`src/rtl/alu_pkg.sv`:
```
// Shared types and Gselect opcode constants for the ALU issue/writeback block.
package alu_pkg;

    localparam int REG_AW = 3;

    typedef enum logic [1:0] {
        ST_IDLE = 2'd0,
        ST_EXEC = 2'd1,
        ST_WB   = 2'd2
    } state_t;

    // Gselect encoding {S2,S1,S0,Cin} understood by the external ALU
    localparam logic [3:0] GSEL_INC = 4'b0001;
    localparam logic [3:0] GSEL_ADD = 4'b0010;
    localparam logic [3:0] GSEL_SUB = 4'b0101;
    localparam logic [3:0] GSEL_AND = 4'b1000;
    localparam logic [3:0] GSEL_OR  = 4'b1010;
    localparam logic [3:0] GSEL_XOR = 4'b1100;
    localparam logic [3:0] GSEL_NOT = 4'b1110;

endpackage

```
`src/rtl/fu_regfile.sv`:
```
// Register file: two asynchronous operand read ports, an asynchronous debug tap,
// one synchronous write port. Register 0 is hardwired to zero.
module fu_regfile
    import alu_pkg::*;
#(
    parameter int W    = 32,
    parameter int NREG = 8
) (
    input  logic              clk,
    input  logic              rst,
    input  logic [REG_AW-1:0] ra_addr,
    output logic [W-1:0]      ra_data,
    input  logic [REG_AW-1:0] rb_addr,
    output logic [W-1:0]      rb_data,
    input  logic [REG_AW-1:0] dbg_addr,
    output logic [W-1:0]      dbg_data,
    input  logic              we,
    input  logic [REG_AW-1:0] waddr,
    input  logic [W-1:0]      wdata
);

    logic [NREG-1:0][W-1:0] regs_q;
    logic [NREG-1:0][W-1:0] regs_d;

    always_comb begin
        regs_d = regs_q;
        if (we && (waddr != '0)) begin
            regs_d[waddr] = wdata;
        end
        regs_d[0] = '0;
    end

    always_ff @(posedge clk or posedge rst) begin
        if (rst) begin
            regs_q <= '0;
        end else begin
            regs_q <= regs_d;
        end
    end

    // No write-to-read bypass: a write becomes visible the cycle after its edge
    assign ra_data  = regs_q[ra_addr];
    assign rb_data  = regs_q[rb_addr];
    assign dbg_data = regs_q[dbg_addr];

endmodule

```
`src/rtl/alu_issue_wb.sv`:
```
// Issues one register/immediate op to an external ALU, captures its result and
// flags, then writes back: a fixed three-cycle IDLE -> EXEC -> WB sequence.
module alu_issue_wb
    import alu_pkg::*;
#(
    parameter int W    = 32,
    parameter int NREG = 8
) (
    input  logic              clk,
    input  logic              rst,
    input  logic              req_valid,
    output logic              req_ready,
    input  logic [REG_AW-1:0] req_sa,
    input  logic [REG_AW-1:0] req_sb,
    input  logic [REG_AW-1:0] req_dst,
    input  logic [3:0]        req_gsel,
    input  logic              req_use_const,
    input  logic [W-1:0]      req_const,
    output logic [W-1:0]      alu_a,
    output logic [W-1:0]      alu_b,
    output logic [3:0]        alu_gsel,
    input  logic [W-1:0]      alu_g,
    input  logic              alu_z,
    input  logic              alu_n,
    input  logic              alu_c,
    input  logic              alu_v,
    output logic              wb_valid,
    output logic [REG_AW-1:0] wb_dst,
    output logic [W-1:0]      wb_data,
    output logic [3:0]        status,
    input  logic [REG_AW-1:0] dbg_addr,
    output logic [W-1:0]      dbg_data
);

    state_t              state_q, state_d;
    logic [W-1:0]        alu_a_q, alu_a_d;
    logic [W-1:0]        alu_b_q, alu_b_d;
    logic [3:0]          alu_gsel_q, alu_gsel_d;
    logic [REG_AW-1:0]   dst_q, dst_d;
    logic [W-1:0]        res_q, res_d;
    logic [3:0]          flags_q, flags_d;
    logic [3:0]          status_q, status_d;
    logic [W-1:0]        rf_a_data, rf_b_data;
    logic                accept;
    logic                rf_we;

    fu_regfile #(.W(W), .NREG(NREG)) u_regfile (
        .clk      (clk),
        .rst      (rst),
        .ra_addr  (req_sa),
        .ra_data  (rf_a_data),
        .rb_addr  (req_sb),
        .rb_data  (rf_b_data),
        .dbg_addr (dbg_addr),
        .dbg_data (dbg_data),
        .we       (rf_we),
        .waddr    (dst_q),
        .wdata    (res_q)
    );

    always_ff @(posedge clk or posedge rst) begin
        if (rst) begin
            state_q <= ST_IDLE;
        end else begin
            state_q <= state_d;
        end
    end

    always_comb begin
        state_d = state_q;
        unique case (state_q)
            ST_IDLE: if (accept) state_d = ST_EXEC;
            ST_EXEC: state_d = ST_WB;
            ST_WB:   state_d = ST_IDLE;
            default: state_d = ST_IDLE;
        endcase
    end

    always_comb begin
        req_ready = (state_q == ST_IDLE);
        wb_valid  = (state_q == ST_WB);
        rf_we     = (state_q == ST_WB);
    end

    assign accept = req_valid && req_ready;

    // Operands are latched only on accept and held for the rest of the op
    always_comb begin
        alu_a_d    = alu_a_q;
        alu_b_d    = alu_b_q;
        alu_gsel_d = alu_gsel_q;
        dst_d      = dst_q;
        res_d      = res_q;
        flags_d    = flags_q;
        status_d   = status_q;
        if (accept) begin
            alu_a_d    = rf_a_data;
            alu_b_d    = req_use_const ? req_const : rf_b_data;
            alu_gsel_d = req_gsel;
            dst_d      = req_dst;
        end
        if (state_q == ST_EXEC) begin
            res_d   = alu_g;
            flags_d = {alu_z, alu_n, alu_c, alu_v};
        end
        if (state_q == ST_WB) begin
            status_d = flags_q;
        end
    end

    always_ff @(posedge clk or posedge rst) begin
        if (rst) begin
            alu_a_q    <= '0;
            alu_b_q    <= '0;
            alu_gsel_q <= '0;
            dst_q      <= '0;
            res_q      <= '0;
            flags_q    <= '0;
            status_q   <= '0;
        end else begin
            alu_a_q    <= alu_a_d;
            alu_b_q    <= alu_b_d;
            alu_gsel_q <= alu_gsel_d;
            dst_q      <= dst_d;
            res_q      <= res_d;
            flags_q    <= flags_d;
            status_q   <= status_d;
        end
    end

    assign alu_a    = alu_a_q;
    assign alu_b    = alu_b_q;
    assign alu_gsel = alu_gsel_q;
    assign wb_dst   = dst_q;
    assign wb_data  = res_q;
    assign status   = status_q;

endmodule

```
`config.mk`:
```
export PLATFORM = asap7
export DESIGN_NAME = alu_issue_wb
export DESIGN_NICKNAME = d
export VERILOG_FILES = /design/src/rtl/alu_pkg.sv /design/src/rtl/fu_regfile.sv /design/src/rtl/alu_issue_wb.sv
export SDC_FILE = /design/constraint.sdc
export NUM_CORES = 1
export LEC_CHECK = 0
export BUFFER_PORTS_ARGS = -buffer_cell BUFx3_ASAP7_75t_R
export CORE_MARGIN = 1.5
export CORE_UTILIZATION = 50
export CORNER = TC
export DETAILED_ROUTE_END_ITERATION = 7
export GPL_ROUTABILITY_DRIVEN = 1
export GPL_TIMING_DRIVEN = 0
export PLACE_DENSITY = 0.78
export SYNTH_ARGS = -nofsm -noshare
export SYNTH_HDL_FRONTEND = slang
export SYNTH_SLANG_ARGS = --single-unit
```
`constraint.sdc`:
```
# times in ps, capacitances in fF
create_clock -name clk -period 1480 [get_ports clk]
set_input_delay 296 -clock clk [delete_from_list [all_inputs] [get_ports clk]]
set_output_delay 296 -clock clk [all_outputs]
set_load 1 [all_outputs]
```
`asap7_excerpts/config.mk`:
```
# Excerpt of asap7/config.mk
# The design's config.mk overrides what is set with ?=.
export DONT_USE_CELLS          = *x1p*_ASAP7* *xp*_ASAP7*
export DONT_USE_CELLS          += SDF* ICG*
export IO_PLACER_H             ?= M4
export IO_PLACER_V             ?= M5
export PLACE_DENSITY ?= 0.60
export MIN_ROUTING_LAYER       ?= M2
export MIN_CLK_ROUTING_LAYER   ?= M4
export MAX_ROUTING_LAYER       ?= M7
```
`asap7_excerpts/tech.lef`:
```
# Excerpt of asap7/lef/asap7_tech_1x_201209.lef
LAYER M2
  TYPE ROUTING ;
  DIRECTION HORIZONTAL ;
  WIDTH 0.018 ;
  PITCH 0.045 0.036 ;
END M2
LAYER M3
  TYPE ROUTING ;
  DIRECTION VERTICAL ;
  PITCH 0.036 ;
  WIDTH 0.018 ;
END M3
LAYER M4
  TYPE ROUTING ;
  DIRECTION HORIZONTAL ;
  PITCH 0.048 ;
  WIDTH 0.024 ;
END M4
LAYER M5
  TYPE ROUTING ;
  DIRECTION VERTICAL ;
  PITCH 0.048 ;
  WIDTH 0.024 ;
END M5
LAYER M6
  TYPE ROUTING ;
  DIRECTION HORIZONTAL ;
  PITCH 0.064 ;
  WIDTH 0.032 ;
END M6
LAYER M7
  TYPE ROUTING ;
  DIRECTION VERTICAL ;
  PITCH 0.064 ;
  WIDTH 0.032 ;
  TYPE ROUTING ;
  DIRECTION VERTICAL ;
END M7
# Excerpt of asap7/lef/asap7sc7p5t_28_R_1x_220121a.lef
SITE asap7sc7p5t
  CLASS CORE ;
  SIZE 0.054 BY 0.270 ;
END asap7sc7p5t
```
`asap7_excerpts/setRC.tcl`:
```
# Excerpt of asap7/setRC.tcl
# kohm/um and fF/um, for estimates until the routed wires are extracted.
set_layer_rc -layer M2 -resistance 4.62311E-02 -capacitance 1.84542E-01
set_layer_rc -layer M3 -resistance 3.63251E-02 -capacitance 1.53955E-01
set_layer_rc -layer M4 -resistance 2.03083E-02 -capacitance 1.89434E-01
set_layer_rc -layer M5 -resistance 1.93005E-02 -capacitance 1.71593E-01
set_layer_rc -layer M6 -resistance 1.18619E-02 -capacitance 1.76146E-01
set_layer_rc -layer M7 -resistance 1.25311E-02 -capacitance 1.47030E-01
set_wire_rc -signal -resistance 3.23151E-02 -capacitance 1.73323E-01
set_wire_rc -clock -resistance 5.13971E-02 -capacitance 1.44549E-01
```
`asap7_excerpts/cells.lib`:
```
/* Excerpt of the cell library that the flow read, with its values unchanged. It holds, for a
   selection of cell families, the type with the most total area after synthesis (run 1). Some cells
   of the worst setup path after layout (run 1) are included. Some of that path's arcs have their
   delay table, with only the index points near the path's slews and loads. Further tables are
   examples, with their first few index points only. All files have the units and conditions of the
   first. Everything else is left out. */
/* asap7/lib/NLDM/asap7sc7p5t_INVBUF_RVT_TT_nldm_220122.lib.gz */
library (asap7sc7p5t_INVBUF_RVT_TT_nldm_211120) {
  delay_model : table_lookup;
  capacitive_load_unit (1,ff);
  leakage_power_unit : "1pW";
  time_unit : "1ps";
  voltage_unit : "1V";
  nom_temperature : 25;
  nom_voltage : 0.7;
  operating_conditions (PVT_0P7V_25C) {
    process : 1;
    temperature : 25;
    voltage : 0.7;
  }
  lu_table_template (delay_template_7x7_x1) {
    variable_1 : input_net_transition;
    variable_2 : total_output_net_capacitance;
  }
  cell (BUFx2_ASAP7_75t_R) {
    area : 0.0729;
    pin (Y) {
      direction : output;
      function : "A";
      max_capacitance : 92.16;
      timing () {
        related_pin : "A";
        timing_sense : positive_unate;
        timing_type : combinational;
        cell_rise (delay_template_7x7_x1) {
          index_1 ("10, 20, 40, 80");
          index_2 ("2.88, 5.76, 11.52, 23.04");
          values ( \
            "22.2233, 28.3809, 39.8884, 62.7182", \
            "25.515, 31.5351, 43.0399, 65.9169", \
            "31.04, 37.1229, 48.6769, 71.4952", \
            "38.488, 44.615, 56.2311, 79.1033" \
          );
        }
      }
    }
    pin (A) {
      direction : input;
      capacitance : 0.534279;
    }
  }
  cell (BUFx3_ASAP7_75t_R) {
    area : 0.08748;
    pin (Y) {
      direction : output;
      function : "A";
      max_capacitance : 92.16;
      timing () {
        related_pin : "A";
        timing_sense : positive_unate;
        timing_type : combinational;
        cell_rise (delay_template_7x7_x1) {
          index_1 ("5, 10");
          index_2 ("1.44, 2.88, 5.76");
          values ( \
            "15.3359, 17.743, 21.9643", \
            "17.108, 19.5031, 23.7218" \
          );
        }
        cell_fall (delay_template_7x7_x1) {
          index_1 ("10, 20");
          index_2 ("1.44, 2.88, 5.76");
          values ( \
            "18.3329, 20.5664, 24.3236", \
            "22.0225, 24.2364, 27.9728" \
          );
        }
      }
    }
    pin (A) {
      direction : input;
      capacitance : 0.62959;
    }
  }
}
/* asap7/lib/NLDM/asap7sc7p5t_OA_RVT_TT_nldm_211120.lib.gz */
library (asap7sc7p5t_OA_RVT_TT_nldm_211120) {
  lu_table_template (delay_template_7x7_x1) {
    variable_1 : input_net_transition;
    variable_2 : total_output_net_capacitance;
  }
  cell (OA21x2_ASAP7_75t_R) {
    area : 0.10206;
    leakage_power () {
      value : 177.822;
    }
    pin (Y) {
      direction : output;
      function : "(A1 * B) + (A2 * B)";
      max_capacitance : 92.16;
      timing () {
        related_pin : "A2";
        timing_sense : positive_unate;
        timing_type : combinational;
        cell_fall (delay_template_7x7_x1) {
          index_1 ("10, 20, 40, 80");
          index_2 ("1.44, 2.88, 5.76");
          values ( \
            "25.1128, 28.5773, 34.3032", \
            "28.2634, 31.7266, 37.4671", \
            "34.282, 37.7652, 43.53", \
            "42.9291, 46.6267, 52.5942" \
          );
        }
      }
    }
    pin (A1) {
      direction : input;
      capacitance : 0.554684;
    }
    pin (A2) {
      direction : input;
      capacitance : 0.584891;
    }
    pin (B) {
      direction : input;
      capacitance : 0.572654;
    }
  }
  cell (OAI21x1_ASAP7_75t_R) {
    area : 0.11664;
    pin (Y) {
      direction : output;
      function : "(!A1 * !A2) + (!B)";
      max_capacitance : 46.08;
      timing () {
        related_pin : "A1";
        timing_sense : negative_unate;
        timing_type : combinational;
        cell_fall (delay_template_7x7_x1) {
          index_1 ("40, 80");
          index_2 ("0.72, 1.44");
          values ( \
            "12.9795, 16.0822", \
            "16.2554, 20.3794" \
          );
        }
      }
    }
    pin (A1) {
      direction : input;
      capacitance : 1.1124;
    }
    pin (A2) {
      direction : input;
      capacitance : 0.952497;
    }
    pin (B) {
      direction : input;
      capacitance : 1.25069;
    }
  }
}
/* asap7/lib/NLDM/asap7sc7p5t_SEQ_RVT_TT_nldm_220123.lib */
library (asap7sc7p5t_SEQ_RVT_TT_nldm_220123) {
  power_lut_template (passive_power_template_7x1) {
    variable_1 : input_transition_time;
  }
  cell (DFFASRHQNx1_ASAP7_75t_R) {
    area : 0.37908;
    leakage_power () {
      value : 288.555;
    }
    pin (QN) {
      direction : output;
      function : "IQN";
      max_capacitance : 46.08;
    }
    pin (CLK) {
      direction : input;
      capacitance : 0.462899;
      internal_power () {
        when : "(!D * !RESETN * !SETN * !QN)";
        rise_power (passive_power_template_7x1) {
          index_1 ("5, 10, 20");
          values ( \
            "0.267014, 0.264108, 0.259228" \
          );
        }
      }
    }
    pin (D) {
      direction : input;
      capacitance : 0.561679;
    }
    pin (RESETN) {
      direction : input;
      capacitance : 0.73979;
    }
    pin (SETN) {
      direction : input;
      capacitance : 1.07945;
    }
    ff (IQN,IQNN) {
      clear : "!SETN";
      clocked_on : "CLK";
      next_state : "!D";
      preset : "!RESETN";
    }
  }
}
/* asap7/lib/NLDM/asap7sc7p5t_SIMPLE_RVT_TT_nldm_211120.lib.gz */
library (asap7sc7p5t_SIMPLE_RVT_TT_nldm_211120) {
  cell (NAND2x1_ASAP7_75t_R) {
    area : 0.08748;
    leakage_power () {
      value : 91.2355;
    }
    pin (Y) {
      direction : output;
      function : "(!A) + (!B)";
      max_capacitance : 46.08;
    }
    pin (A) {
      direction : input;
      capacitance : 0.990183;
    }
    pin (B) {
      direction : input;
      capacitance : 0.990331;
    }
  }
}
```
# Cells and area after synthesis (run 1), for the excerpt's cell types
# synth_cell_usage
cell_type	n	area_um2
DFFASRHQNx1	337	127.750
NAND2x1	380	33.242
OA21x2	325	33.170
BUFx2	162	11.810
OAI21x1	32	3.732
BUFx3	38	3.324
types not in the excerpt (21)	1113	102.424
total	2387	315.453

# Slew, load and delay along the final worst setup path (run 1)
# Extracted parasitics: loads include the wires, and delays are computed at the effective capacitance, not at the whole load.
# layout_path_start
kind	input -> output
port_arrival_ps	296.0
# layout_arcs
cell_type	arc	edges	wire_delay_in_ps	input_slew_ps	fanout	load_cap_fF	cell_delay_ps
BUFx3	A to Y	rise to rise	0.1	0.2	3	2.21	14.8
BUFx2	A to Y	rise to rise	0.4	11.2	10	13.01	41.2
BUFx2	A to Y	rise to rise	5.3	66.6	10	11.06	50.6
BUFx2	A to Y	rise to rise	2.3	57.4	10	15.84	58.4
OAI21x1	A1 to Y	rise to fall	1.3	78.8	1	0.96	17.5
OA21x2	A2 to Y	fall to fall	0.1	24.9	1	2.74	32.6
BUFx3	A to Y	fall to fall	0.7	16.5	1	1.33	20.5
# layout_path_end
arrival_ps	542.0
t_required_ps	1184.0
path_slack_ps	642.0

==> flow_metrics.tcl, run 1 <==
set metrics [dict create \
    status "completed" \
    max_clock_freq_mhz 1190 \
    finClkSkew_ps 8.10 \
    path_class "primary input to output pin" \
    required_ps 1184 \
    arrival_ps 542 \
    holdBufCountCts 0 \
    drt-vias-per-instance 8.68 \
    fp.dieH_um 28.1 \
    fill_cells 3277 \
    cp_slowest_cell "BUFx2" \
    cts_tree "done" \
    setup-tns-final_ps 0 \
    finalPower_mw 1.38 \
    critPathMaxStageDelay_ps 58 \
    clock_sinks 337 \
    syn_to_final_growth_pct 16.1 \
    setup_violations 0 \
    critPathLaunchType "primary input" \
    tightest_slew_ps 132 \
    drive_gt1_share_pct 36.7 \
    final-max-slew-violation-count 0 \
    final_cells 3172 \
    syn_area_per_cell_um2 0.132 \
    drt-m2-wl_um 3080 \
    pwr_density_cell_nw_per_um2 3780 \
    end_kind "output pin" \
    detailed_place_hpwl_um 7880 \
    synth_area_um2 315 \
    post-route-period-util_pct 56.6 \
    critPathMaxFanout 10 \
    cts_buffers 20 \
    synth_largest_area_cell "DFFASRHQNx1" \
    portBuffers 223 \
    synth.top_cell.area_share_pct 40.5 \
    multiInputGateArea_um2 158 \
    worst_slack_ps 642 \
    wl_per_cell_um 3.51 \
    grt_pass1_vias 23500 \
    ys_types 27 \
    placed_area_um2 358 \
    stdcell_area_um2 366 \
    dr.max_layer_used "M7" \
    finalHoldViolations 0 \
    grt_max_degree 58 \
    irDropWorstVdd_v 0.00128 \
    cap_violations 0 \
    initial_core_util_pct 50.7 \
    clock_latency_ps 95 \
    yosysWarningCount 1 \
    routed_wl_um 11100 \
    rows 92 \
    clock_path_buffers 3 \
    cp_num_buf_inv 5 \
    pin_count 229 \
    ys_seq_area_share_pct 40.5 \
    cts_resized 0 \
    die-area_um2 791 \
    cts-htree-levels 1 \
    crit_path_frequent_cell "BUFx2" \
    syn_inst 2387 \
    dp_slack_ps 652 \
    route.detailed.drc 0 \
    route.vias.total 27500 \
    fin_util_pct 58.8 \
    cts-root-buf "BUFx8" \
    post-cts-setup-buffers 0 \
    route.m3.wl_um 5160 \
    hp-class "flop to flop" \
    nets 3063 \
    grt_pass1_wl_um 15300 \
    grt-ovfl-total 0 \
    dr_wl_m4_um 2200 \
    synth_seq_cells 337 \
    ys_top_cells_by_area "DFFASRHQNx1 (40%), NAND2x1 (11%), OA21x2 (11%), AO221x1 (5.3%), OA211x2 (5.3%)" \
    relSlewSlack_pct 58.7 \
    die_width_um 28.1 \
    clkTransAtPathRegs_ps 20 \
    placed_cells 3137 \
    critPathTopFamily "buffers and inverters" \
    register_area_um2 128 \
    post-route-min-period_ps 838 \
    cp_cell_sequence "BUFx3 > BUFx2 > BUFx2 > BUFx2 > OAI21x1 > OA21x2 > BUFx3" \
    p_leak_nw 254 \
    grt.total_usage_pct 16.1 \
    hold-worst-slack_ps 70.7 \
    place_congestion 0.657 \
    rsz0062_at_grt "false" \
    ant_nets 0 \
    diodes 0 \
    drt_iter0_drc 1056 \
    core_um2 622 \
    drt_first_pass_iters 6 \
]
placed cells by master (no fill, tap or decap), types with 18 or more instances in the layout:
master / netlist / layout
AND2x2: 88 / 88
AO21x1: 142 / 142
AO221x1: 114 / 114
AO31x2: 32 / 32
AOI21x1: 32 / 32
BUFx16f: 0 / 18
BUFx2: 162 / 162
BUFx3: 38 / 261
DFFASRHQNx1: 337 / 337
INVx1: 287 / 286
NAND2x1: 380 / 380
NOR2x1: 130 / 130
OA211x2: 142 / 142
OA21x2: 325 / 325
OAI21x1: 32 / 32
OR2x2: 22 / 22
OR3x1: 78 / 78
TIEHIx1: 1 / 337
layer usage:
metal	GRT usage, %	vias to the layer above
M7	0.0985	-
M6	0.0696	19
M5	5.53	47
M4	7.39	561
M3	32.0	3396
M2	34.2	14600
M1	-	8864
final timing paths:
path	from	endpoint	slack (ps)	cells past startpoint
max	dbg_addr[0]	dbg_data[9]	642	7
min reg2reg	u_regfile.regs_q[248]	u_regfile.regs_q[248]	71	1
min	u_regfile.regs_q[248]	u_regfile.regs_q[248]	71	1
min in group asynchronous	rst	wb_data[15]	209	2
max reg2reg	state_q[0]	u_regfile.regs_q[173]	1172	5
max in group asynchronous	rst	u_regfile.regs_q[60]	1097	4
registers in the layout, summed over array words and instances, names as in the netlist:
name	cells
wb_data	32
status	4
flags_q	4
state_q	2
wb_dst	3
alu_b	32
u_regfile.regs_q	224
alu_gsel	4
alu_a	32
synthesized netlist by cell type:
| library cell | count |
|---|---|
| AO221x1 | 114 |
| INVx1 | 287 |
| AOI21x1 | 32 |
| DFFASRHQNx1 | 337 |
| BUFx3 | 38 |
| NAND2x2 | 1 |
| AND2x4 | 1 |
| AO21x1 | 142 |
| INVx4 | 1 |
| AND4x1 | 3 |
| OR3x1 | 78 |
| OR4x1 | 4 |
| AND2x2 | 88 |
| TIEHIx1 | 1 |
| OR2x2 | 22 |
| OA21x2 | 325 |
| OA211x2 | 142 |
| BUFx4f | 6 |
| AO32x1 | 14 |
| INVx2 | 4 |
| AO31x2 | 32 |
| OAI21x1 | 32 |
| BUFx6f | 9 |
| BUFx2 | 162 |
| NOR2x1 | 130 |
| AND5x1 | 2 |
| NAND2x1 | 380 |
logic make-up after synthesis:
family          Yosys count  synth area share (%)
compound gates          833                  30.2
buf+inv                 507                  9.52
flops                   337                  40.5
other cells               1                0.0139
simple gates            709                  19.7
area by class of cell:
class,count,share of cell area (%)
Inverter,292,3.53
Tie cell,337,4.03
Buffer,215,4.68
Timing Repair Buffer,230,6.16
Sequential cell,337,34.9
Clock inverter,10,0.251
Clock buffer,25,1.93
Tap cell,184,1.47
Multi-Input combinational cell,1542,43.1
power by group:
part	internal [mW]	total, mW	switching (mW)
Combinational	0.327	0.604	0.276
Clock	0.104	0.208	0.104
Sequential	0.445	0.572	0.127
Note: power is estimated with default switching activity, not from simulation.
==> run 2, diff against run 1 <==
- clock period: 1480 -> 880 ps (I/O delays scaled with it)
==> run 2 against run 1 <==
Power increased by 67%. Sequential power increased by 68%. Worst hold slack about the same. Clock skew increased by 1.9 ps. Cell count about the same. Global-route usage increased by 0.098 points. Register-to-register slack got worse by 610 ps. Wire length increased by 0.26%. Worst setup slack got worse by 360 ps. Via count decreased by 0.78%. Combinational power increased by 67%. Largest cell class unchanged.
==> flow_metrics.tcl, run 2 (synthesis results as in run 1) <==
set metrics [dict create \
    holdBufCountCts 0 \
    drt_iter0_drc 916 \
    critPathMaxStageDelay_ps 61 \
    hp-class "flop to flop" \
    final_cells 3169 \
    grt_pass1_vias 23400 \
    irDropWorstVdd_v 0.00250 \
    nets 3059 \
    portBuffers 223 \
    clkTransAtPathRegs_ps 17 \
    routed_wl_um 11200 \
    crit_path_end "dbg_data[18]" \
    diodes 0 \
    r2r_end "u_regfile.regs_q[207]" \
    arrival_ps 422 \
    route.vias.total 27300 \
    post-route-min-period_ps 598 \
    drt_first_pass_iters 4 \
    placed_cells 3133 \
    max_clock_freq_mhz 1670 \
    fp.dieH_um 28.1 \
    post-cts-setup-buffers 0 \
    top_register "u_regfile.regs_q" \
    clock_sinks 337 \
    wl_per_cell_um 3.52 \
    clock_path_buffers 3 \
    path_class "primary input to output pin" \
    core_um2 622 \
    critPathMaxFanout 10 \
    cts-htree-levels 1 \
    die-area_um2 791 \
    critPathLaunchType "primary input" \
    end_kind "output pin" \
    cap_violations 0 \
    drt-vias-per-instance 8.62 \
    grt_pass1_wl_um 15300 \
    setup-tns-final_ps 0 \
    cts_resized 0 \
    die_width_um 28.1 \
    reg2reg_slack_ps 567 \
    rsz0062_at_grt "false" \
    status "completed" \
    ant_nets 0 \
    grt-ovfl-total 0 \
    place_congestion 0.659 \
    crit_start "dbg_addr[0]" \
    cts_buffers 20 \
    rows 92 \
    post-route-period-util_pct 68.0 \
    final-max-slew-violation-count 0 \
    largest_register_ffs 224 \
    pin_count 229 \
    route.detailed.drc 0 \
    finalHoldViolations 0 \
    r2r-start "state_q[0]" \
    cts_tree "done" \
    relSlewSlack_pct 30.7 \
    clock_latency_ps 96 \
    grt_max_degree 101 \
    tightest_slew_ps 222 \
    cp_cell_sequence "BUFx3 > BUFx2 > BUFx2 > BUFx2 > OAI21x1 > OA21x2 > BUFx3" \
    final_cell_mix "NAND2x1 (380), DFFASRHQNx1 (337), TIEHIx1 (337), OA21x2 (325), INVx1 (286)" \
    final_common_cell "NAND2x1" \
    setup_violations 0 \
    required_ps 704 \
    cts-root-buf "BUFx8" \
    finClkSkew_ps 9.99 \
    worstRegToRegCells 5 \
    grt.total_usage_pct 16.2 \
    cp_slowest_cell "BUFx2" \
    pwr_density_cell_nw_per_um2 6360 \
    detailed_place_hpwl_um 7860 \
    syn_to_final_growth_pct 15.5 \
    initial_core_util_pct 50.7 \
    p_leak_nw 251 \
    crit_path_frequent_cell "BUFx2" \
    drive_gt1_share_pct 36.6 \
]
-- run 2: cell types whose count changed in the layout (fill, tap and decap cells not counted), sizes merged --
| cell | before | now |
|---|---|---|
| BUF | 470 | 468 |
| CKINVDC | 0 | 1 |
| INV | 302 | 300 |
-- run 2: layer usage --
metal  GRT usage (%)  routed length [µm]  vias up
M1                 -                   -     8857
M2              34.6                3030    14500
M3              32.1                5150     3323
M4              7.01                2240      562
M5              6.02                 710       25
M6             0.147                  30        0
M7                 0                   0        -
-- run 2: worst min path at each step --
stage	slack (ps)	startpoint	cells past startpoint	endpoint
after global routing	72	u_regfile.regs_q[255]	1	u_regfile.regs_q[255]
after CTS	71	u_regfile.regs_q[226]	1	u_regfile.regs_q[226]
final	71	u_regfile.regs_q[226]	1	u_regfile.regs_q[226]
after global placement	70	u_regfile.regs_q[226]	1	u_regfile.regs_q[226]
after floorplan	69	u_regfile.regs_q[224]	1	u_regfile.regs_q[224]
after detailed placement	71	u_regfile.regs_q[226]	1	u_regfile.regs_q[226]
-- run 2: stage by stage --
stage          power (mW)  area, µm²  util, %  hold WS [ps]  setup WS (ps)
2_1_floorplan        1.73        330        -          68.8            244
3_3_place_gp         1.95        355     57.0          70.3           58.5
4_1_cts              2.30        364     58.5          70.5            289
5_1_grt              2.37        364     58.5          72.3            281
3_5_place_dp         1.96        356     57.3          71.0            289
6_report             2.32        364     58.5          70.6            282
-- run 2: worst max-delay path: cells and delay by family --
family / cells / cell delay [ps]
AOI/OAI and AO/OA: 2 / 51
buffers and inverters: 5 / 188
-- run 2: power by group --
part | switching, mW | leakage (nW) | internal [mW]
Clock | 0.171 | 11.6 | 0.170
Combinational | 0.464 | 178 | 0.548
Sequential | 0.214 | 60.9 | 0.749
-- run 2: final cells by class --
cell class,count,area (µm²)
plain buffers,215,17.1
clock buffers,27,7.00
clock inverters,9,0.948
fillers,3255,258
inverters,292,13.0
multi-input cells,1542,158
flip-flops and latches,337,128
well taps,184,5.37
tie cells,337,14.7
repair buffers,226,20.8
